This run uses the IHP SG13G2 PDK with a modified .lib file. The gates' delay, capacitance and power values were changed, so the results differ from those of the original IHP SG13G2. The other PDK files (.lef, .gds, wire RC) are unchanged.

`src/rtl/branch_redirect.sv`:
```
`default_nettype none
// ============================================================================
//  Module   : branch_redirect
//  Purpose  : Fetch-PC owner and control-transfer redirect stage. Takes the
//             EX-stage branch/jump decision, forms the target, loads the PC,
//             runs the IF/ID flush sequence and traps on misaligned targets.
//  Revision : 1.0 - initial release
// ============================================================================
module branch_redirect #(
   parameter logic [31:0] RESET_PC     = 32'h0000_0000,
   parameter logic [31:0] TRAP_PC      = 32'h0000_0100,
   parameter int unsigned FLUSH_CYCLES = 2
) (
   input  logic        clk,
   input  logic        rst,
   input  logic        stall,
   input  logic        ex_valid,
   input  logic        is_branch,
   input  logic        is_jal,
   input  logic        is_jalr,
   input  logic        should_branch,
   input  logic [31:0] ex_pc,
   input  logic [31:0] imm_out,
   input  logic [31:0] rs1,
   output logic [31:0] pc,
   output logic        flush,
   output logic        redirect,
   output logic        misalign_err,
   output logic [31:0] taken_count
);

   typedef enum logic [0:0] {
      ST_RUN   = 1'b0,
      ST_FLUSH = 1'b1
   } state_t;

   localparam logic [2:0] C_FLUSH_LOAD = 3'(FLUSH_CYCLES);

   state_t      r_state;
   logic [2:0]  r_cnt;
   logic [31:0] r_pc;
   logic        r_redirect;
   logic        r_misalign;
   logic [31:0] r_taken_count;

   state_t      w_state_nxt;
   logic [2:0]  w_cnt_nxt;
   logic [31:0] w_pc_nxt;
   logic        w_redirect_nxt;
   logic        w_misalign_nxt;
   logic [31:0] w_count_nxt;

   logic [31:0] w_jalr_sum;
   logic [31:0] w_target;
   logic        w_take;

   // JALR clears bit 0 of its sum; JAL and branches are PC-relative.
   // Only JALR changes the base, so jalr > {jal, branch} priority is enough.
   assign w_jalr_sum = rs1 + imm_out;
   assign w_target   = is_jalr ? {w_jalr_sum[31:1], 1'b0} : (ex_pc + imm_out);

   // In FLUSH the EX instruction is wrong-path, so it can never transfer.
   assign w_take = (r_state == ST_RUN) & ex_valid &
                   (is_jalr | is_jal | (is_branch & should_branch));

   // Next-state, next-PC and pulse generation for the RUN/FLUSH sequencer.
   always_comb begin
      w_state_nxt    = r_state;
      w_cnt_nxt      = r_cnt;
      w_pc_nxt       = r_pc;
      w_redirect_nxt = 1'b0;
      w_misalign_nxt = 1'b0;
      w_count_nxt    = r_taken_count;
      case (r_state)
         ST_RUN: begin
            if (w_take) begin
               w_state_nxt    = ST_FLUSH;
               w_cnt_nxt      = C_FLUSH_LOAD;
               w_redirect_nxt = 1'b1;
               if (w_target[1]) begin
                  w_pc_nxt       = TRAP_PC;
                  w_misalign_nxt = 1'b1;
               end else begin
                  w_pc_nxt    = w_target;
                  w_count_nxt = r_taken_count + 32'd1;
               end
            end else if (!stall) begin
               w_pc_nxt = r_pc + 32'd4;
            end
         end
         ST_FLUSH: begin
            if (!stall) begin
               w_pc_nxt  = r_pc + 32'd4;
               w_cnt_nxt = r_cnt - 3'd1;
               if (r_cnt == 3'd1) begin
                  w_state_nxt = ST_RUN;
               end
            end
         end
      endcase
   end

   // State and architectural registers; reset overrides everything.
   always_ff @(posedge clk) begin
      if (rst) begin
         r_state       <= ST_RUN;
         r_cnt         <= 3'd0;
         r_pc          <= RESET_PC;
         r_redirect    <= 1'b0;
         r_misalign    <= 1'b0;
         r_taken_count <= 32'd0;
      end else begin
         r_state       <= w_state_nxt;
         r_cnt         <= w_cnt_nxt;
         r_pc          <= w_pc_nxt;
         r_redirect    <= w_redirect_nxt;
         r_misalign    <= w_misalign_nxt;
         r_taken_count <= w_count_nxt;
      end
   end

   assign pc           = r_pc;
   assign flush        = (r_state == ST_FLUSH);
   assign redirect     = r_redirect;
   assign misalign_err = r_misalign;
   assign taken_count  = r_taken_count;

endmodule
`default_nettype wire

```
`config.mk`:
```
export PLATFORM = ihp-sg13g2
export DESIGN_NAME = branch_redirect
export DESIGN_NICKNAME = d
export VERILOG_FILES = /design/src/rtl/branch_redirect.sv
export SDC_FILE = /design/constraint.sdc
export NUM_CORES = 1
export LEC_CHECK = 0
export ABC_AREA = 1
export BUFFER_PORTS_ARGS = -buffer_cell sg13g2_buf_2
export CAP_MARGIN = 15
export CORE_ASPECT_RATIO = 1.5
export CORE_MARGIN = 25
export CORE_UTILIZATION = 52
export CTS_BUF_LIST = sg13g2_buf_4 sg13g2_buf_8
export CTS_CLUSTER_DIAMETER = 60
export DETAILED_ROUTE_END_ITERATION = 16
export LIB_FILES = /design/modified/sg13g2_stdcell_typ_1p20V_25C.lib
export PLACE_DENSITY = 0.77
export SLEW_MARGIN = 20
export SYNTH_ARGS = -nofsm -noshare
export SYNTH_HDL_FRONTEND = slang
export SYNTH_SLANG_ARGS = --single-unit
```
`constraint.sdc`:
```
create_clock -name clk -period 8.94 [get_ports clk]
set_input_delay 0 -clock clk [delete_from_list [all_inputs] [get_ports clk]]
set_output_delay 0 -clock clk [all_outputs]
set_load 0.05 [all_outputs]
```
`ihp-sg13g2_excerpts/config.mk`:
```
# From ihp-sg13g2/config.mk (excerpt)
# The design's config.mk overrides what is set with ?=.
export DONT_USE_CELLS += \
sg13g2_lgcp_1 \
sg13g2_sighold \
sg13g2_slgcp_1 \
sg13g2_dfrbp_2
export MIN_ROUTING_LAYER    ?= Metal2
export MAX_ROUTING_LAYER    ?= Metal5
```
`ihp-sg13g2_excerpts/tech.lef`:
```
# From ihp-sg13g2/lef/sg13g2_tech.lef (excerpt)
LAYER Metal2
  TYPE ROUTING ;
  DIRECTION VERTICAL ;
  PITCH 0.48 ;
  WIDTH 0.20 ;
END Metal2
LAYER Metal3
  TYPE ROUTING ;
  DIRECTION HORIZONTAL ;
  PITCH 0.42 ;
  WIDTH 0.20 ;
END Metal3
LAYER Metal4
  TYPE ROUTING ;
  DIRECTION VERTICAL ;
  PITCH 0.48 ;
  WIDTH 0.20 ;
END Metal4
LAYER Metal5
  TYPE ROUTING ;
  DIRECTION HORIZONTAL ;
  PITCH 0.42 ;
  WIDTH 0.20 ;
END Metal5
# From ihp-sg13g2/lef/sg13g2_stdcell.lef (excerpt)
SITE CoreSite
  CLASS CORE ;
  SIZE 0.48 BY 3.78 ;
END CoreSite
```
`ihp-sg13g2_excerpts/setRC.tcl`:
```
# From ihp-sg13g2/setRC.tcl (excerpt)
# Resistance in kohm and capacitance in pF, per um of wire. Final timing uses extracted values instead.
set_layer_rc -layer Metal2 -resistance 2.53519E-03 -capacitance 1.69121E-04
set_layer_rc -layer Metal3 -resistance 1.54329E-03 -capacitance 1.82832E-04
set_layer_rc -layer Metal4 -resistance 6.31424E-04 -capacitance 1.66454E-04
set_layer_rc -layer Metal5 -resistance 6.84051E-04 -capacitance 8.57431E-05
set_wire_rc -signal -resistance 2.07259E-03 -capacitance 1.73072E-04
set_wire_rc -clock -resistance 2.48603E-03 -capacitance 1.44812E-04
```
`ihp-sg13g2_excerpts/modified/cells.lib`:
```
/* Modified .lib (not the original IHP SG13G2 values) */
/* Excerpt of the modified library that the flow read. Cells: for some kinds of gate, the type with
   the most instances after synthesis of the first run. It also covers part of the worst setup path
   after synthesis of the first run. Some of that path's arcs have their delay table, with only the
   index points near the path's slews and loads. Of an arc's conditions, only those that set its
   delay on the path are kept. The other tables are samples, cut to their first index points. Other
   cells, attributes and tables are omitted. */
/* /design/modified/sg13g2_stdcell_typ_1p20V_25C.lib (modified) */
library (sg13g2_stdcell_typ_1p20V_25C) {
  delay_model : table_lookup;
  capacitive_load_unit (1,pf);
  leakage_power_unit : "1pW";
  time_unit : "1ns";
  voltage_unit : "1V";
  input_threshold_pct_fall : 50;
  input_threshold_pct_rise : 50;
  nom_voltage : 1.2;
  output_threshold_pct_fall : 50;
  output_threshold_pct_rise : 50;
  slew_lower_threshold_pct_fall : 20;
  slew_lower_threshold_pct_rise : 20;
  slew_upper_threshold_pct_fall : 80;
  slew_upper_threshold_pct_rise : 80;
  power_lut_template (POWER_7x7ds1) {
    variable_1 : input_transition_time;
    variable_2 : total_output_net_capacitance;
  }
  lu_table_template (TIMING_DELAY_7x7ds1) {
    variable_1 : input_net_transition;
    variable_2 : total_output_net_capacitance;
  }
  power_lut_template (passive_POWER_7x1ds1) {
    variable_1 : input_transition_time;
  }
  cell (sg13g2_a21oi_1) {
    area : 9.072;
    cell_leakage_power : 212.927;
    pin (Y) {
      direction : "output";
      function : "!((A1*A2)+B1)";
      max_capacitance : 0.3;
      internal_power () {
        related_pin : "B1";
        rise_power (POWER_7x7ds1) {
          index_1 ("0.0186, 0.0966");
          index_2 ("0.001, 0.0234, 0.039");
          values ( \
            "0.00339536, 0.00407281, 0.00401031", \
            "0.00330536, 0.00369602, 0.00376873" \
          );
        }
      }
    }
    pin (A1) {
      direction : "input";
      capacitance : 0.00277281;
    }
    pin (A2) {
      direction : "input";
      capacitance : 0.00280553;
    }
    pin (B1) {
      direction : "input";
      capacitance : 0.00264803;
    }
  }
  cell (sg13g2_a21oi_2) {
    area : 14.5152;
    pin (Y) {
      direction : "output";
      function : "!((A1*A2)+B1)";
      max_capacitance : 0.6;
      timing () {
        related_pin : "B1";
        timing_sense : negative_unate;
        timing_type : combinational;
        when : "(A1 * !A2)";
        cell_rise (TIMING_DELAY_7x7ds1) {
          index_1 ("0.0966, 0.174, 0.3294");
          index_2 ("0.001, 0.0468, 0.078");
          values ( \
            "0.0805862, 0.259169, 0.369905", \
            "0.0990261, 0.300529, 0.412552", \
            "0.124106, 0.373183, 0.495657" \
          );
        }
      }
    }
    pin (A1) {
      direction : "input";
      capacitance : 0.005348;
    }
    pin (A2) {
      direction : "input";
      capacitance : 0.00559386;
    }
    pin (B1) {
      direction : "input";
      capacitance : 0.0051889;
    }
  }
  cell (sg13g2_and2_2) {
    area : 10.8864;
    pin (X) {
      direction : "output";
      function : "(A*B)";
      max_capacitance : 0.6;
      timing () {
        related_pin : "A";
        timing_sense : positive_unate;
        timing_type : combinational;
        cell_rise (TIMING_DELAY_7x7ds1) {
          index_1 ("0.0186, 0.0966");
          index_2 ("0.001, 0.0468");
          values ( \
            "0.126404, 0.246257", \
            "0.182401, 0.303549" \
          );
        }
      }
    }
    pin (A) {
      direction : "input";
      capacitance : 0.00190398;
    }
    pin (B) {
      direction : "input";
      capacitance : 0.00191492;
    }
  }
  cell (sg13g2_and3_1) {
    area : 12.7008;
    cell_leakage_power : 173.061;
    pin (X) {
      direction : "output";
      function : "(A*B*C)";
      max_capacitance : 0.3;
    }
    pin (A) {
      direction : "input";
      capacitance : 0.00190179;
    }
    pin (B) {
      direction : "input";
      capacitance : 0.00188581;
    }
    pin (C) {
      direction : "input";
      capacitance : 0.00189186;
    }
  }
  cell (sg13g2_buf_1) {
    area : 7.2576;
    cell_leakage_power : 218.428;
    pin (X) {
      direction : "output";
      function : "A";
      max_capacitance : 0.3;
    }
    pin (A) {
      direction : "input";
      capacitance : 0.00199178;
    }
  }
  cell (sg13g2_buf_4) {
    area : 14.5152;
    pin (X) {
      direction : "output";
      function : "A";
      max_capacitance : 1.2;
      timing () {
        related_pin : "A";
        timing_sense : positive_unate;
        timing_type : combinational;
        cell_fall (TIMING_DELAY_7x7ds1) {
          index_1 ("0.0186, 0.0966, 0.174");
          index_2 ("0.001, 0.0936, 0.156");
          values ( \
            "0.111151, 0.22543, 0.288465", \
            "0.177724, 0.293798, 0.357112", \
            "0.221655, 0.341441, 0.404699" \
          );
        }
      }
    }
    pin (A) {
      direction : "input";
      capacitance : 0.00325789;
    }
  }
  cell (sg13g2_dfrbpq_1) {
    area : 48.9888;
    cell_leakage_power : 985.296;
    pin (Q) {
      direction : "output";
      function : "IQ";
      max_capacitance : 0.3;
      timing () {
        related_pin : "CLK";
        timing_sense : non_unate;
        timing_type : rising_edge;
        cell_fall (TIMING_DELAY_7x7ds1) {
          index_1 ("0.0186, 0.0966, 0.174");
          index_2 ("0.039, 0.0648, 0.108");
          values ( \
            "0.292477, 0.361031, 0.475744", \
            "0.337924, 0.406441, 0.520973", \
            "0.368183, 0.436679, 0.551207" \
          );
        }
      }
    }
    pin (CLK) {
      direction : "input";
      capacitance : 0.00227114;
      internal_power () {
        rise_power (passive_POWER_7x1ds1) {
          index_1 ("0.0186, 0.0966");
          values ( \
            "0.015576, 0.0150313" \
          );
        }
      }
    }
    pin (D) {
      direction : "input";
      capacitance : 0.00116409;
    }
    pin (RESET_B) {
      direction : "input";
      capacitance : 0.00417106;
    }
    ff (IQ,IQN) {
      clear : "RESET_B'";
      clocked_on : "CLK";
      next_state : "D";
    }
  }
  cell (sg13g2_inv_1) {
    area : 5.4432;
    cell_leakage_power : 102.695;
    pin (Y) {
      direction : "output";
      function : "!(A)";
      max_capacitance : 0.3;
    }
    pin (A) {
      direction : "input";
      capacitance : 0.00237998;
    }
  }
  cell (sg13g2_inv_2) {
    area : 7.2576;
    pin (Y) {
      direction : "output";
      function : "!(A)";
      max_capacitance : 0.6;
      timing () {
        related_pin : "A";
        timing_sense : negative_unate;
        timing_type : combinational;
        cell_fall (TIMING_DELAY_7x7ds1) {
          index_1 ("0.0966, 0.174, 0.3294");
          index_2 ("0.001, 0.0468");
          values ( \
            "0.0338759, 0.116077", \
            "0.0425326, 0.149678", \
            "0.0533935, 0.199857" \
          );
        }
      }
    }
    pin (A) {
      direction : "input";
      capacitance : 0.00471015;
    }
  }
  cell (sg13g2_nand2_1) {
    area : 7.2576;
    cell_leakage_power : 141.367;
    pin (Y) {
      direction : "output";
      function : "!(A*B)";
      max_capacitance : 0.3;
      internal_power () {
        related_pin : "B";
        rise_power (POWER_7x7ds1) {
          index_1 ("0.0186, 0.0966");
          index_2 ("0.001, 0.0234");
          values ( \
            "0.00237851, 0.00255841", \
            "0.00219249, 0.00239242" \
          );
        }
      }
    }
    pin (A) {
      direction : "input";
      capacitance : 0.00277049;
    }
    pin (B) {
      direction : "input";
      capacitance : 0.002859;
    }
  }
  cell (sg13g2_nand3_1) {
    area : 9.072;
    pin (Y) {
      direction : "output";
      function : "!(A*B*C)";
      max_capacitance : 0.3;
      timing () {
        related_pin : "C";
        timing_sense : negative_unate;
        timing_type : combinational;
        cell_fall (TIMING_DELAY_7x7ds1) {
          index_1 ("0.0186, 0.0966, 0.174");
          index_2 ("0.001, 0.0234, 0.039");
          values ( \
            "0.078297, 0.263743, 0.391057", \
            "0.113563, 0.306555, 0.434552", \
            "0.136848, 0.342751, 0.472434" \
          );
        }
      }
    }
    pin (A) {
      direction : "input";
      capacitance : 0.00276458;
    }
    pin (B) {
      direction : "input";
      capacitance : 0.00288911;
    }
    pin (C) {
      direction : "input";
      capacitance : 0.00286;
    }
  }
  cell (sg13g2_nor2_1) {
    area : 7.2576;
    cell_leakage_power : 111.947;
    pin (Y) {
      direction : "output";
      function : "!(A+B)";
      max_capacitance : 0.3;
    }
    pin (A) {
      direction : "input";
      capacitance : 0.00282783;
    }
    pin (B) {
      direction : "input";
      capacitance : 0.00271473;
    }
  }
  cell (sg13g2_nor2b_2) {
    area : 12.7008;
    pin (Y) {
      direction : "output";
      function : "!(A+!B_N)";
      max_capacitance : 0.6;
      timing () {
        related_pin : "A";
        timing_sense : negative_unate;
        timing_type : combinational;
        cell_rise (TIMING_DELAY_7x7ds1) {
          index_1 ("0.0186, 0.0966, 0.174");
          index_2 ("0.001, 0.0468");
          values ( \
            "0.0427034, 0.232016", \
            "0.0713144, 0.281118", \
            "0.0857674, 0.327793" \
          );
        }
      }
    }
    pin (A) {
      direction : "input";
      capacitance : 0.00527463;
    }
    pin (B_N) {
      direction : "input";
      capacitance : 0.00249284;
    }
  }
  cell (sg13g2_o21ai_1) {
    area : 9.072;
    cell_leakage_power : 231.751;
    pin (Y) {
      direction : "output";
      function : "!((A1+A2)*B1)";
      max_capacitance : 0.3;
      timing () {
        related_pin : "A2";
        timing_sense : negative_unate;
        timing_type : combinational;
        cell_fall (TIMING_DELAY_7x7ds1) {
          index_1 ("0.0186, 0.0966");
          index_2 ("0.001, 0.0234");
          values ( \
            "0.0467937, 0.159071", \
            "0.0744531, 0.200802" \
          );
        }
      }
    }
    pin (A1) {
      direction : "input";
      capacitance : 0.00269724;
    }
    pin (A2) {
      direction : "input";
      capacitance : 0.00267248;
    }
    pin (B1) {
      direction : "input";
      capacitance : 0.0025677;
    }
  }
  cell (sg13g2_or2_1) {
    area : 9.072;
    cell_leakage_power : 136.725;
    pin (X) {
      direction : "output";
      function : "(A+B)";
      max_capacitance : 0.3;
      timing () {
        related_pin : "A";
        timing_sense : positive_unate;
        timing_type : combinational;
        cell_rise (TIMING_DELAY_7x7ds1) {
          index_1 ("0.0186, 0.0966, 0.174");
          index_2 ("0.001, 0.0234, 0.039");
          values ( \
            "0.0884957, 0.192075, 0.260265", \
            "0.146843, 0.251244, 0.319517", \
            "0.18447, 0.290236, 0.358445" \
          );
        }
      }
    }
    pin (A) {
      direction : "input";
      capacitance : 0.00214781;
    }
    pin (B) {
      direction : "input";
      capacitance : 0.00199849;
    }
  }
  cell (sg13g2_tiehi) {
    area : 7.2576;
    cell_leakage_power : 69.6793;
    pin (L_HI) {
      direction : "output";
      function : "1";
    }
  }
  cell (sg13g2_xnor2_1) {
    area : 14.5152;
    cell_leakage_power : 428.487;
    pin (Y) {
      direction : "output";
      function : "!(A^B)";
      max_capacitance : 0.3;
      timing () {
        related_pin : "A";
        timing_sense : non_unate;
        timing_type : combinational;
        cell_rise (TIMING_DELAY_7x7ds1) {
          index_1 ("0.0186, 0.0966, 0.174");
          index_2 ("0.001, 0.0234, 0.039");
          values ( \
            "0.0728908, 0.249796, 0.370305", \
            "0.109797, 0.292901, 0.413898", \
            "0.132723, 0.330132, 0.452174" \
          );
        }
      }
    }
    pin (A) {
      direction : "input";
      capacitance : 0.00511583;
    }
    pin (B) {
      direction : "input";
      capacitance : 0.00463036;
    }
  }
}
```
Results with the modified .lib:
# [Word-level counts from Yosys, hierarchy flattened]
# Index checks and enable logic that the tools add are counted.
[classes] n_bitwise=8 order_cmp=0 mux=13 n_eq_ne=3 reduce_logical=4 multipliers=0 add_sub_neg=5 div_mod_pow=0 shifts=0
[op_table] op="2-to-1 mux 32 bit" count=4
[op_table] op="adder 32 bit" count=2
[op_table] op="one-hot mux 32 bit (2 select lines)" count=1
[op_table] op="adder 32 x 1 -> 32 bit, second input constant" count=1
[op_table] op="adder 32 x 3 -> 32 bit, second input constant" count=1
[op_table] op="2-to-1 mux 3 bit" count=2
[op_table] op="one-hot mux 3 bit (2 select lines)" count=1
[op_table] op="2-to-1 mux 1 bit" count=4
[op_table] op="!= test 2 bit, second input constant" count=2
[op_table] op="bitwise AND 1 bit" count=3
[op_table] op="equality test 3 x 1 -> 1 bit, second input constant" count=1
[op_table] op="NOT 1 bit" count=3
[op_table] op="AND reduction 3 bit" count=1
[op_table] op="OR reduction 3 bit" count=1
[op_table] op="subtractor 3 x 1 -> 3 bit, second input constant" count=1
[op_table] op="bitwise OR 1 bit" count=2
[op_table] op="one-hot mux 1 bit (2 select lines)" count=1
[op_table] op="AND reduction 2 bit" count=1
[op_table] op="OR reduction 2 bit" count=1
[word_totals] out_inout_bits=67 reg_bits=70 n_memories=0 word_cells=39 rom_bits=0 input_bits=104 mem_bits_rw=0 latch_bits=0

# [Longest topological paths before layout]
# Gate-level depths: netlist of the first run.
[logic_depth] word_depth=5 depth_mapped=62 depth_no_buf=62

# [Least setup slack after synthesis of the first run]
# No wires, ideal clock.
[synth_path] path_type="register to register" start="reg r_state (netlist: flush)" end="reg r_taken_count[31] (netlist: taken_count[31])" stages_incl_launch_ff=60 period_less_slack_ns=4.627 arrival_time_ns=4.475 setup_time_ns=0.153 path_slack_ns=4.313 path_cell_list="dfrbpq_1 -> inv_1 -> nand3_1 -> buf_4 -> nor2_2 -> inv_2 -> nor2_2 -> and2_2 -> nand2_2 -> inv_4 -> nand2_2 -> inv_4 -> nand2_2 -> inv_2 -> nand2_2 -> inv_4 -> nand2_2 -> inv_4 -> [24 not listed] -> nand2_2 -> inv_2 -> nand2_2 -> inv_4 -> nand2_2 -> inv_4 -> nand2_2 -> nor2b_2 -> nand2_2 -> nor2b_2 -> nand2_2 -> nor2b_2 -> nand2_2 -> nor2b_2 -> nand2_2 -> inv_2 -> o21ai_1 -> a21oi_2"
[synth_lines] element="start: declaration" line_no="39" source="state_t r_state;"
[synth_lines] element="start signal: assignment" line_no="113" source="r_state <= w_state_nxt;"
[synth_lines] element="end signal: assignment" line_no="118" source="r_taken_count <= w_count_nxt;"
[synth_lines] element="end: declaration" line_no="44" source="logic [31:0] r_taken_count;"

# [Cells and area after synthesis of the first run, for the excerpt's cell types]
[synth_cell_usage] cell_type="nand2_1" count=192 area_um2=1393.5
[synth_cell_usage] cell_type="inv_1" count=147 area_um2=800.2
[synth_cell_usage] cell_type="nor2_1" count=127 area_um2=921.7
[synth_cell_usage] cell_type="a21oi_1" count=116 area_um2=1052.4
[synth_cell_usage] cell_type="dfrbpq_1" count=69 area_um2=3380.2
[synth_cell_usage] cell_type="o21ai_1" count=65 area_um2=589.7
[synth_cell_usage] cell_type="nand3_1" count=59 area_um2=535.2
[synth_cell_usage] cell_type="xnor2_1" count=20 area_um2=290.3
[synth_cell_usage] cell_type="buf_1" count=15 area_um2=108.9
[synth_cell_usage] cell_type="inv_2" count=9 area_um2=65.3
[synth_cell_usage] cell_type="a21oi_2" count=7 area_um2=101.6
[synth_cell_usage] cell_type="buf_4" count=5 area_um2=72.6
[synth_cell_usage] cell_type="nor2b_2" count=5 area_um2=63.5
[synth_cell_usage] cell_type="and3_1" count=2 area_um2=25.4
[synth_cell_usage] cell_type="or2_1" count=2 area_um2=18.1
[synth_cell_usage] cell_type="and2_2" count=1 area_um2=10.9
[synth_cell_usage] cell_type="tiehi" count=1 area_um2=7.3
[synth_cell_usage] cell_type="types not in the excerpt (14)" count=208 area_um2=2070.2
[synth_cell_usage] cell_type="total" count=1050 area_um2=11506.9

# [Slew, load and delay along the worst setup path after synthesis of the first run]
# No wires, ideal clock.
[synth_launch] path_type="register to register" launch_clock_arrival_ns=0.0000
[synth_arcs] cell_type="dfrbpq_1" arc="CLK -> Q" edge_in_out="rise -> fall" in_slew_ns=0.0000 fanout=4 output_load_pF=0.0579 arc_delay_ns=0.3318
[synth_arcs] cell_type="inv_1" arc="A -> Y" edge_in_out="fall -> rise" in_slew_ns=0.2176 fanout=3 output_load_pF=0.0085 arc_delay_ns=0.0932
[synth_arcs] cell_type="nand3_1" arc="C -> Y" edge_in_out="rise -> fall" in_slew_ns=0.0763 fanout=1 output_load_pF=0.0031 arc_delay_ns=0.1225
[synth_arcs] cell_type="buf_4" arc="A -> X" edge_in_out="fall -> fall" in_slew_ns=0.0757 fanout=9 output_load_pF=0.0262 arc_delay_ns=0.1914
[synth_arcs] cell_type="nor2_2" arc="A -> Y" edge_in_out="fall -> rise" in_slew_ns=0.0648 fanout=4 output_load_pF=0.0140 arc_delay_ns=0.1312
[synth_arcs] cell_type="inv_2" arc="A -> Y" edge_in_out="rise -> fall" in_slew_ns=0.1156 fanout=3 output_load_pF=0.0113 arc_delay_ns=0.0559
[synth_arcs] cell_type="nor2_2" arc="B -> Y" edge_in_out="fall -> rise" in_slew_ns=0.0392 fanout=3 output_load_pF=0.0075 arc_delay_ns=0.0798
[synth_arcs] cell_type="and2_2" arc="A -> X" edge_in_out="rise -> rise" in_slew_ns=0.0734 fanout=3 output_load_pF=0.0110 arc_delay_ns=0.1922
[synth_arcs] cell_type="nand2_2" arc="A -> Y" edge_in_out="rise -> fall" in_slew_ns=0.0732 fanout=1 output_load_pF=0.0092 arc_delay_ns=0.0861
[synth_arcs] cell_type="inv_4" arc="A -> Y" edge_in_out="fall -> rise" in_slew_ns=0.0973 fanout=3 output_load_pF=0.0110 arc_delay_ns=0.0411
[synth_arcs] cell_type="nand2_2" arc="A -> Y" edge_in_out="rise -> fall" in_slew_ns=0.0326 fanout=1 output_load_pF=0.0092 arc_delay_ns=0.0686
[synth_arcs] cell_type="inv_4" arc="A -> Y" edge_in_out="fall -> rise" in_slew_ns=0.0973 fanout=3 output_load_pF=0.0110 arc_delay_ns=0.0411
[synth_arcs] cell_type="[36 not listed]"
[synth_arcs] cell_type="nand2_2" arc="A -> Y" edge_in_out="rise -> fall" in_slew_ns=0.0326 fanout=2 output_load_pF=0.0075 arc_delay_ns=0.0634
[synth_arcs] cell_type="nor2b_2" arc="A -> Y" edge_in_out="fall -> rise" in_slew_ns=0.0908 fanout=3 output_load_pF=0.0110 arc_delay_ns=0.1148
[synth_arcs] cell_type="nand2_2" arc="A -> Y" edge_in_out="rise -> fall" in_slew_ns=0.1041 fanout=2 output_load_pF=0.0075 arc_delay_ns=0.0921
[synth_arcs] cell_type="nor2b_2" arc="A -> Y" edge_in_out="fall -> rise" in_slew_ns=0.0908 fanout=3 output_load_pF=0.0110 arc_delay_ns=0.1148
[synth_arcs] cell_type="nand2_2" arc="A -> Y" edge_in_out="rise -> fall" in_slew_ns=0.1041 fanout=2 output_load_pF=0.0075 arc_delay_ns=0.0921
[synth_arcs] cell_type="nor2b_2" arc="A -> Y" edge_in_out="fall -> rise" in_slew_ns=0.0908 fanout=3 output_load_pF=0.0110 arc_delay_ns=0.1148
[synth_arcs] cell_type="nand2_2" arc="A -> Y" edge_in_out="rise -> fall" in_slew_ns=0.1041 fanout=2 output_load_pF=0.0075 arc_delay_ns=0.0921
[synth_arcs] cell_type="nor2b_2" arc="A -> Y" edge_in_out="fall -> rise" in_slew_ns=0.0908 fanout=3 output_load_pF=0.0111 arc_delay_ns=0.1150
[synth_arcs] cell_type="nand2_2" arc="A -> Y" edge_in_out="rise -> fall" in_slew_ns=0.1043 fanout=1 output_load_pF=0.0046 arc_delay_ns=0.0817
[synth_arcs] cell_type="inv_2" arc="A -> Y" edge_in_out="fall -> rise" in_slew_ns=0.0796 fanout=3 output_load_pF=0.0113 arc_delay_ns=0.0494
[synth_arcs] cell_type="o21ai_1" arc="A2 -> Y" edge_in_out="rise -> fall" in_slew_ns=0.0407 fanout=1 output_load_pF=0.0051 arc_delay_ns=0.0757
[synth_arcs] cell_type="a21oi_2" arc="B1 -> Y" edge_in_out="fall -> rise" in_slew_ns=0.0972 fanout=1 output_load_pF=0.0012 arc_delay_ns=0.0814
[synth_capture] arrival_time_ns=4.4747 required_ns=8.7872 path_slack_ns=4.3125

Results with the modified .lib:
==> flow_summary.json, run 1 <==
{
  "max_slew_margin": 0.8717,
  "cts_setup_buffers": 0,
  "ant_nets": 0,
  "tns_ns": 0,
  "drc": 0,
  "max_stage_delay_ns": 0.62,
  "finClkSkew_ns": 0.007628,
  "p_per_area_nw_per_um2": 76.07,
  "reg2reg_from": "flush$_SDFF_PP0_",
  "numCtsBuffers": 17,
  "syn-cell-area_um2": 11510,
  "fin_crit_sh": 0.5994,
  "via_per_inst": 5.045,
  "critPathRequiredTime_ns": 9.22,
  "worst_slack_ns": 3.582,
  "hold_ws_ns": 0.005577,
  "fillers": 1262,
  "drv_fanout": 1,
  "ys_warn_count": 1,
  "whs_path_depth": 4,
  "rr_endpoint": "taken_count[31]$_SDFFE_PP0P_",
  "routabilityCongestion": 0.5695,
  "dieWidth_um": 171.5,
  "grt_max_degree": 17,
  "critPathKind": "in2reg",
  "slowest_stage": "dlygate4sd3_1",
  "synth_seq_cells": 69,
  "critPathArrivalTime_ns": 5.64,
  "synth.avg_cell_area_um2": 10.96,
  "syn2layout_area_growth_pct": 21.84,
  "core_um2": 21490,
  "worst_pin_slew_ns": 0.3217,
  "num_vias": 6669,
  "fp-row-count": 47,
  "netlist_instances": 1050,
  "fin_crit_ns": 5.358,
  "dp_hpwl_um": 22010,
  "reg2reg_depth": 58,
  "ys.flop_type": "dfrbpq_1",
  "grt_pass1_vias": 6517,
  "end_kind": "flop",
  "grt_pass1_wl_um": 39790,
  "clock-root-buffer": "buf_8",
  "startpoint_type": "input pin",
  "placed_area_um2": 13510,
  "cts_buffer_depth": 2,
  "drive_above_1_share": 0.2057,
  "clk_latency_ns": 0.43,
  "grt_overflow": 0,
  "antenna_found_initial": 0,
  "finalSetupViolCount": 0,
  "firstDrtPassIters": 4,
  "crit_family": "simple AND/OR/NAND/NOR gates",
  "finalHoldViolations": 0,
  "synth_cell_type_count": 31,
  "clkTransAtPathRegs_ns": 0.05,
  "p_leak_nw": 728.5,
  "cts_max_level": 4,
  "drt_iter0_drc": 316,
  "violations": "fanout limit",
  "start_util": 0.5355,
  "cp_max_fo": 8,
  "path_common_cell": "nand2_2",
  "cts_tree": "done",
  "die_h_um": 232.2,
  "hold_end": "pc[0]$_SDFFE_PP0P_",
  "boundaryPins": 171,
  "final_max_slew_viol_count": 0,
  "max-vdd-ir-drop_v": 0.001252,
  "holdCritStartpoint": "ex_pc[0]",
  "rrSetupSlack_ns": 4.18,
  "grt_setup_unrepaired": "no",
  "insertedDiodeCount": 0,
  "hold_class": "in2reg",
  "max_clock_freq_ghz": 0.1866,
  "portBuffers": 169,
  "wl_um": 25360,
  "tap_cells": 0,
  "outcome": "complete, but fails checks",
  "nets": 1417,
  "design.die.area_um2": 39810,
  "avgRoutedWirePerCell_um": 19.18,
  "cap_violations": 0,
  "cts_resized": 0,
  "path_buf_inv": 26,
  "gr-usage-all-layers": 0.08597,
  "yosysSeqAreaShare": 0.2938,
  "design_area_um2": 14020,
  "dp_slack_ns": 3.808,
  "clock_sinks": 69
}
-- registers in the layout, indices dropped and copies added (netlist names) --
| signal | cells |
|---|---|
| pc | 31 |
| redirect | 1 |
| misalign_err | 1 |
| flush | 1 |
| taken_count | 32 |
| r_cnt | 3 |
-- cell type report --
type                       instances  area (um^2)  area share
tie                               70        508.0     0.03624
timing repair buffer             197         1764      0.1258
inverter                         170         1018     0.07260
sequential                        69         3380      0.2411
clock inverter                    11        59.88    0.004271
clock buffer                      17        401.0     0.02860
multi-input combinational        788         6889      0.4914
-- layout by cell type (no fill, tap or decap), types with 5 or more instances in the layout --
| master | Yosys | layout |
|---|---|---|
| nand2_1 | 192 | 192 |
| buf_2 | 0 | 169 |
| inv_1 | 147 | 158 |
| nor2_1 | 127 | 127 |
| a21oi_1 | 116 | 116 |
| nor2b_1 | 76 | 76 |
| dfrbpq_1 | 69 | 69 |
| tiehi | 1 | 69 |
| o21ai_1 | 65 | 65 |
| nand3_1 | 59 | 59 |
| nand2_2 | 46 | 46 |
| nor3_1 | 35 | 35 |
| buf_1 | 15 | 25 |
| xnor2_1 | 20 | 20 |
| buf_8 | 1 | 17 |
| inv_4 | 14 | 14 |
| nand2b_1 | 13 | 13 |
| inv_2 | 9 | 9 |
| a21oi_2 | 7 | 7 |
| nor2b_2 | 5 | 5 |
| nand4_1 | 5 | 5 |
-- synth_stat cells, drive strengths merged (3+ instances only) --
master | count | share of area
nor2b | 81 | 0.065
nand2 | 238 | 0.16
a21oi | 123 | 0.10
nand4 | 5 | 0.0047
nand3b | 4 | 0.0044
nor2 | 131 | 0.084
inv | 170 | 0.088
nor4 | 3 | 0.0028
nand3 | 59 | 0.047
buf | 21 | 0.018
xor2 | 4 | 0.0050
dfrbpq | 69 | 0.29
xnor2 | 20 | 0.025
nor3 | 35 | 0.028
o21ai | 65 | 0.051
nand2b | 13 | 0.010
-- worst register-to-register path, delay by kind of cell (launching register included) --
| family | cells | stage delay (ns) |
|---|---|---|
| DFF | 1 | 0.24 |
| AOI/OAI and AO/OA | 2 | 0.16 |
| buffers and inverters | 23 | 1.08 |
| and+or+nand+nor | 33 | 3.20 |
-- cell families after synthesis --
logic type | after synthesis | synth area share
simple gates | 575 | 0.4158
flops | 69 | 0.2938
buf+inv | 191 | 0.1063
other cells | 2 | 0.001261
xor+xnor | 24 | 0.03027
compound gates | 189 | 0.1526
-- worst max-delay path by stage --
stage | from | endpoint | slack, ns | cells past startpoint
global placement | is_jalr | taken_count[31]$_SDFFE_PP0P_ | 4.07 | 61
floorplan | flush$_SDFF_PP0_ | taken_count[31]$_SDFFE_PP0P_ | 4.31 | 59
global route | is_jalr | taken_count[31]$_SDFFE_PP0P_ | 3.07 | 62
finish | is_jalr | taken_count[31]$_SDFFE_PP0P_ | 3.58 | 62
detailed placement | is_jalr | taken_count[31]$_SDFFE_PP0P_ | 3.81 | 61
CTS | is_jalr | taken_count[31]$_SDFFE_PP0P_ | 3.58 | 62
-- what timing repair did --
action                                  CTS  global route
endpoints found under the setup margin    0             0
hold endpoints to repair                  8             0
hold buffers                              3             0
-- where the power goes --
part / switching (mW) / total, mW / internal [mW]
logic: 0.109 / 0.196 / 0.0876
clock network: 0.0813 / 0.257 / 0.176
registers: 0.00526 / 0.613 / 0.607
-- per-stage QoR --
stage | total power [mW] | cells | util
floorplan | 0.7612 | 1118 | -
global placement | 0.8161 | 1291 | 0.6287
detailed placement | 0.8184 | 1291 | 0.6287
CTS | 1.072 | 1322 | 0.6524
global route | 1.107 | 1322 | 0.6524
finish | 1.067 | 1322 | 0.6524
-- routing by layer --
metal | track usage | wire length [um] | share of wire | vias to the layer above
Metal5 | 0 | 0 | 0 | -
Metal4 | 0.001551 | 759 | 0.030 | 0
Metal3 | 0.1299 | 10470 | 0.41 | 97
Metal2 | 0.2209 | 14130 | 0.56 | 2759
Metal1 | - | - | - | 3813
Power figures use the tool's default switching activity.
==> run 2: changes to the inputs <==
--- a/config.mk
+++ b/config.mk
@@ -5,7 +5,7 @@
 export SDC_FILE = /design/constraint.sdc
 export NUM_CORES = 1
 export LEC_CHECK = 0
-export ABC_AREA = 1
+export ABC_AREA = 0
 export BUFFER_PORTS_ARGS = -buffer_cell sg13g2_buf_2
 export CAP_MARGIN = 15
 export CORE_ASPECT_RATIO = 1.5
@@ -15,7 +15,7 @@
 export CTS_CLUSTER_DIAMETER = 60
 export DETAILED_ROUTE_END_ITERATION = 16
 export LIB_FILES = /design/modified/sg13g2_stdcell_typ_1p20V_25C.lib
-export PLACE_DENSITY = 0.77
+export PLACE_DENSITY = 0.76
 export SLEW_MARGIN = 20
 export SYNTH_ARGS = -nofsm -noshare
 export SYNTH_HDL_FRONTEND = slang
==> constraint.sdc (replaced) <==
create_clock -name clk -period 5.5 [get_ports clk]
set_input_delay 0 -clock clk [delete_from_list [all_inputs] [get_ports clk]]
set_output_delay 0 -clock clk [all_outputs]
set_load 0.05 [all_outputs]
Results with the modified .lib:
==> flow_summary.json, run 2 <==
{
  "outcome": "complete, but fails checks",
  "violations": "fanout limit",
  "utilization": 0.6203,
  "cts_buffer_depth": 2,
  "synth_seq_cells": 69,
  "yosysSeqAreaShare": 0.2738,
  "cts_tree": "done",
  "design_area_um2": 14390,
  "placed_area_um2": 13820,
  "slowest_stage": "and4_1",
  "critPathRequiredTime_ns": 5.78,
  "dieWidth_um": 175.8,
  "design.die.area_um2": 41970,
  "yosys.area.top_type": "dfrbpq_1",
  "startpoint_type": "flop",
  "holdCritStartpoint": "imm_out[21]",
  "avgRoutedWirePerCell_um": 22.75,
  "largest_reg_flops": 32,
  "layout_common_cells": "buf_2, nor2_1, xnor2_1",
  "mostFrequentLayoutCell": "buf_2",
  "critPathKind": "reg2reg",
  "fp-row-count": 49,
  "wl_um": 27050,
  "dp_hpwl_um": 22840,
  "max_clock_freq_ghz": 0.2677,
  "grt_setup_unrepaired": "no",
  "boundaryPins": 171,
  "tns_ns": 0,
  "worst_slack_ns": 1.765,
  "gr-usage-all-layers": 0.08520,
  "whs_path_depth": 3,
  "numCtsBuffers": 17,
  "cts_setup_buffers": 0,
  "firstDrtPassIters": 5,
  "dp_slack_ns": 1.612,
  "crit_family": "simple AND/OR/NAND/NOR gates",
  "cts_resized": 0,
  "clk_latency_ns": 0.43,
  "reg2reg_depth": 14,
  "finalSetupViolCount": 0,
  "routabilityCongestion": 0.5584,
  "drc": 0,
  "p_leak_nw": 849.0,
  "finalHoldViolations": 0,
  "die_h_um": 238.7,
  "drt_iter0_drc": 427,
  "syn-cell-area_um2": 12350,
  "hold_ws_ns": 0.01867,
  "core_um2": 23200,
  "antenna_found_initial": 0,
  "ys_warn_count": 1,
  "fin_cells": 1189,
  "nets": 1284,
  "num_vias": 6584,
  "worst_pin_slew_ns": 0.5615,
  "cts-hold-fix-buffers": 7,
  "cts_max_level": 4,
  "grt_pass1_vias": 6431,
  "end_kind": "flop",
  "ys.flop_type": "dfrbpq_1",
  "rr_endpoint": "pc[31]$_SDFF_PP0_",
  "fin_crit_sh": 0.6792,
  "synthMostInstantiatedCell": "nor2_1",
  "clock_sinks": 69,
  "grt_pass1_wl_um": 41760,
  "clock-root-buffer": "buf_8",
  "cp-startpoint": "pc[2]$_SDFF_PP0_",
  "path_buf_inv": 0,
  "critPathArrivalTime_ns": 4.01,
  "grt_overflow": 0,
  "power_mw": 1.785,
  "max-vdd-ir-drop_v": 0.003442,
  "hold_class": "in2reg",
  "path_common_cell": "and4_1",
  "portBuffers": 169,
  "synth.avg_cell_area_um2": 12.60,
  "max_stage_delay_ns": 0.46,
  "max_slew_margin": 0.7761,
  "start_util": 0.5321,
  "fin_crit_ns": 3.735,
  "synth.area.top_cells": "dfrbpq_1, xnor2_1, nor2_1, xor2_1, nand2_1",
  "cp_max_fo": 4,
  "reg2reg_from": "pc[2]$_SDFF_PP0_",
  "rrSetupSlack_ns": 1.76,
  "cap_violations": 0,
  "path_cells": "nor2b_2 -> nand3_1 -> nor4_1 -> and4_1 -> nand2_1 -> nor4_2 -> and4_1 -> and2_1 -> and2_1 -> and4_1 -> nand2_1 -> xnor2_1 -> a22oi_1 -> o21ai_1",
  "grt_max_degree": 17,
  "drv_fanout": 1,
  "p_per_area_nw_per_um2": 124.0,
  "finClkSkew_ns": 0.007937,
  "drive_above_1_share": 0.1640,
  "final_max_slew_viol_count": 0,
  "netlist_instances": 980,
  "tap_cells": 0,
  "ant_nets": 0,
  "clkTransAtPathRegs_ns": 0.06,
  "synth_top_area_frac": 0.2738,
  "via_per_inst": 5.537,
  "insertedDiodeCount": 0,
  "placed_cells": 1154,
  "synth_cell_type_count": 38,
  "hold_end": "pc[21]$_SDFF_PP0_",
  "syn2layout_area_growth_pct": 16.58,
  "synth_common_cells": "nor2_1, xnor2_1, nand2_1"
}
run 2: cell types whose count changed after synthesis, sizes merged, moves of 11 or more:
cell   before  now
inv       170   31
nand2     238  100
xnor2      20  103
buf        21   95
nor2b      81   14
a21oi     123   68
xor2        4   56
and2        2   37
a22oi       0   27
nand3      59   34
or2         2   24
a21o        1   22
o21ai      65   80
nor3       35   24
run 2: worst reg2reg max path: cells and delay by family, from the launching register on:
kind / cells / stage delay, ns
simple gates: 11 / 3.01
xor+xnor: 1 / 0.14
compound gates: 2 / 0.18
flops: 1 / 0.25
run 2: kinds of logic after synthesis:
family                 share of synthesized area
AO/OA/AOI/OAI                             0.1673
XOR/XNOR                                  0.1869
buffers and inverters                    0.07760
flip-flops                                0.2738
multiplexers                            0.008818
other                                   0.001176
AND/OR/NAND/NOR                           0.2844
run 2: layout make-up:
type	count	area, um^2
clock buffer	17	401.0
multi-input combinational	783	7994
inverter	31	170.6
sequential	69	3380
tie	70	508.0
timing repair buffer	208	1880
fill	1339	8811
clock inverter	11	59.88
run 2: where the power goes:
part | internal (mW) | switching, mW | total [mW]
Combinational | 0.172 | 0.194 | 0.366
Clock | 0.285 | 0.130 | 0.416
Sequential | 0.990 | 0.0130 | 1.00
run 2: worst max-delay path by stage:
stage                                        end  slack [ns]  cells after the start
CTS                            pc[31]$_SDFF_PP0_        1.73                     14
global placement    taken_count[31]$_SDFFE_PP0P_        1.83                     16
detailed placement  taken_count[31]$_SDFFE_PP0P_        1.61                     16
floorplan                      pc[31]$_SDFF_PP0_        1.68                     16
finish                         pc[31]$_SDFF_PP0_        1.76                     14
global route                   pc[31]$_SDFF_PP0_        1.43                     14
run 2: layer usage:
metal / routed length (um) / track usage / up-vias / part of all wire
Metal2: 14600 / 0.2146 / 2828 / 0.54
Metal1: - / - / 3628 / -
Metal4: 586 / 0.0004183 / 0 / 0.022
Metal3: 11870 / 0.1340 / 128 / 0.44
Metal5: 0 / 0 / - / 0
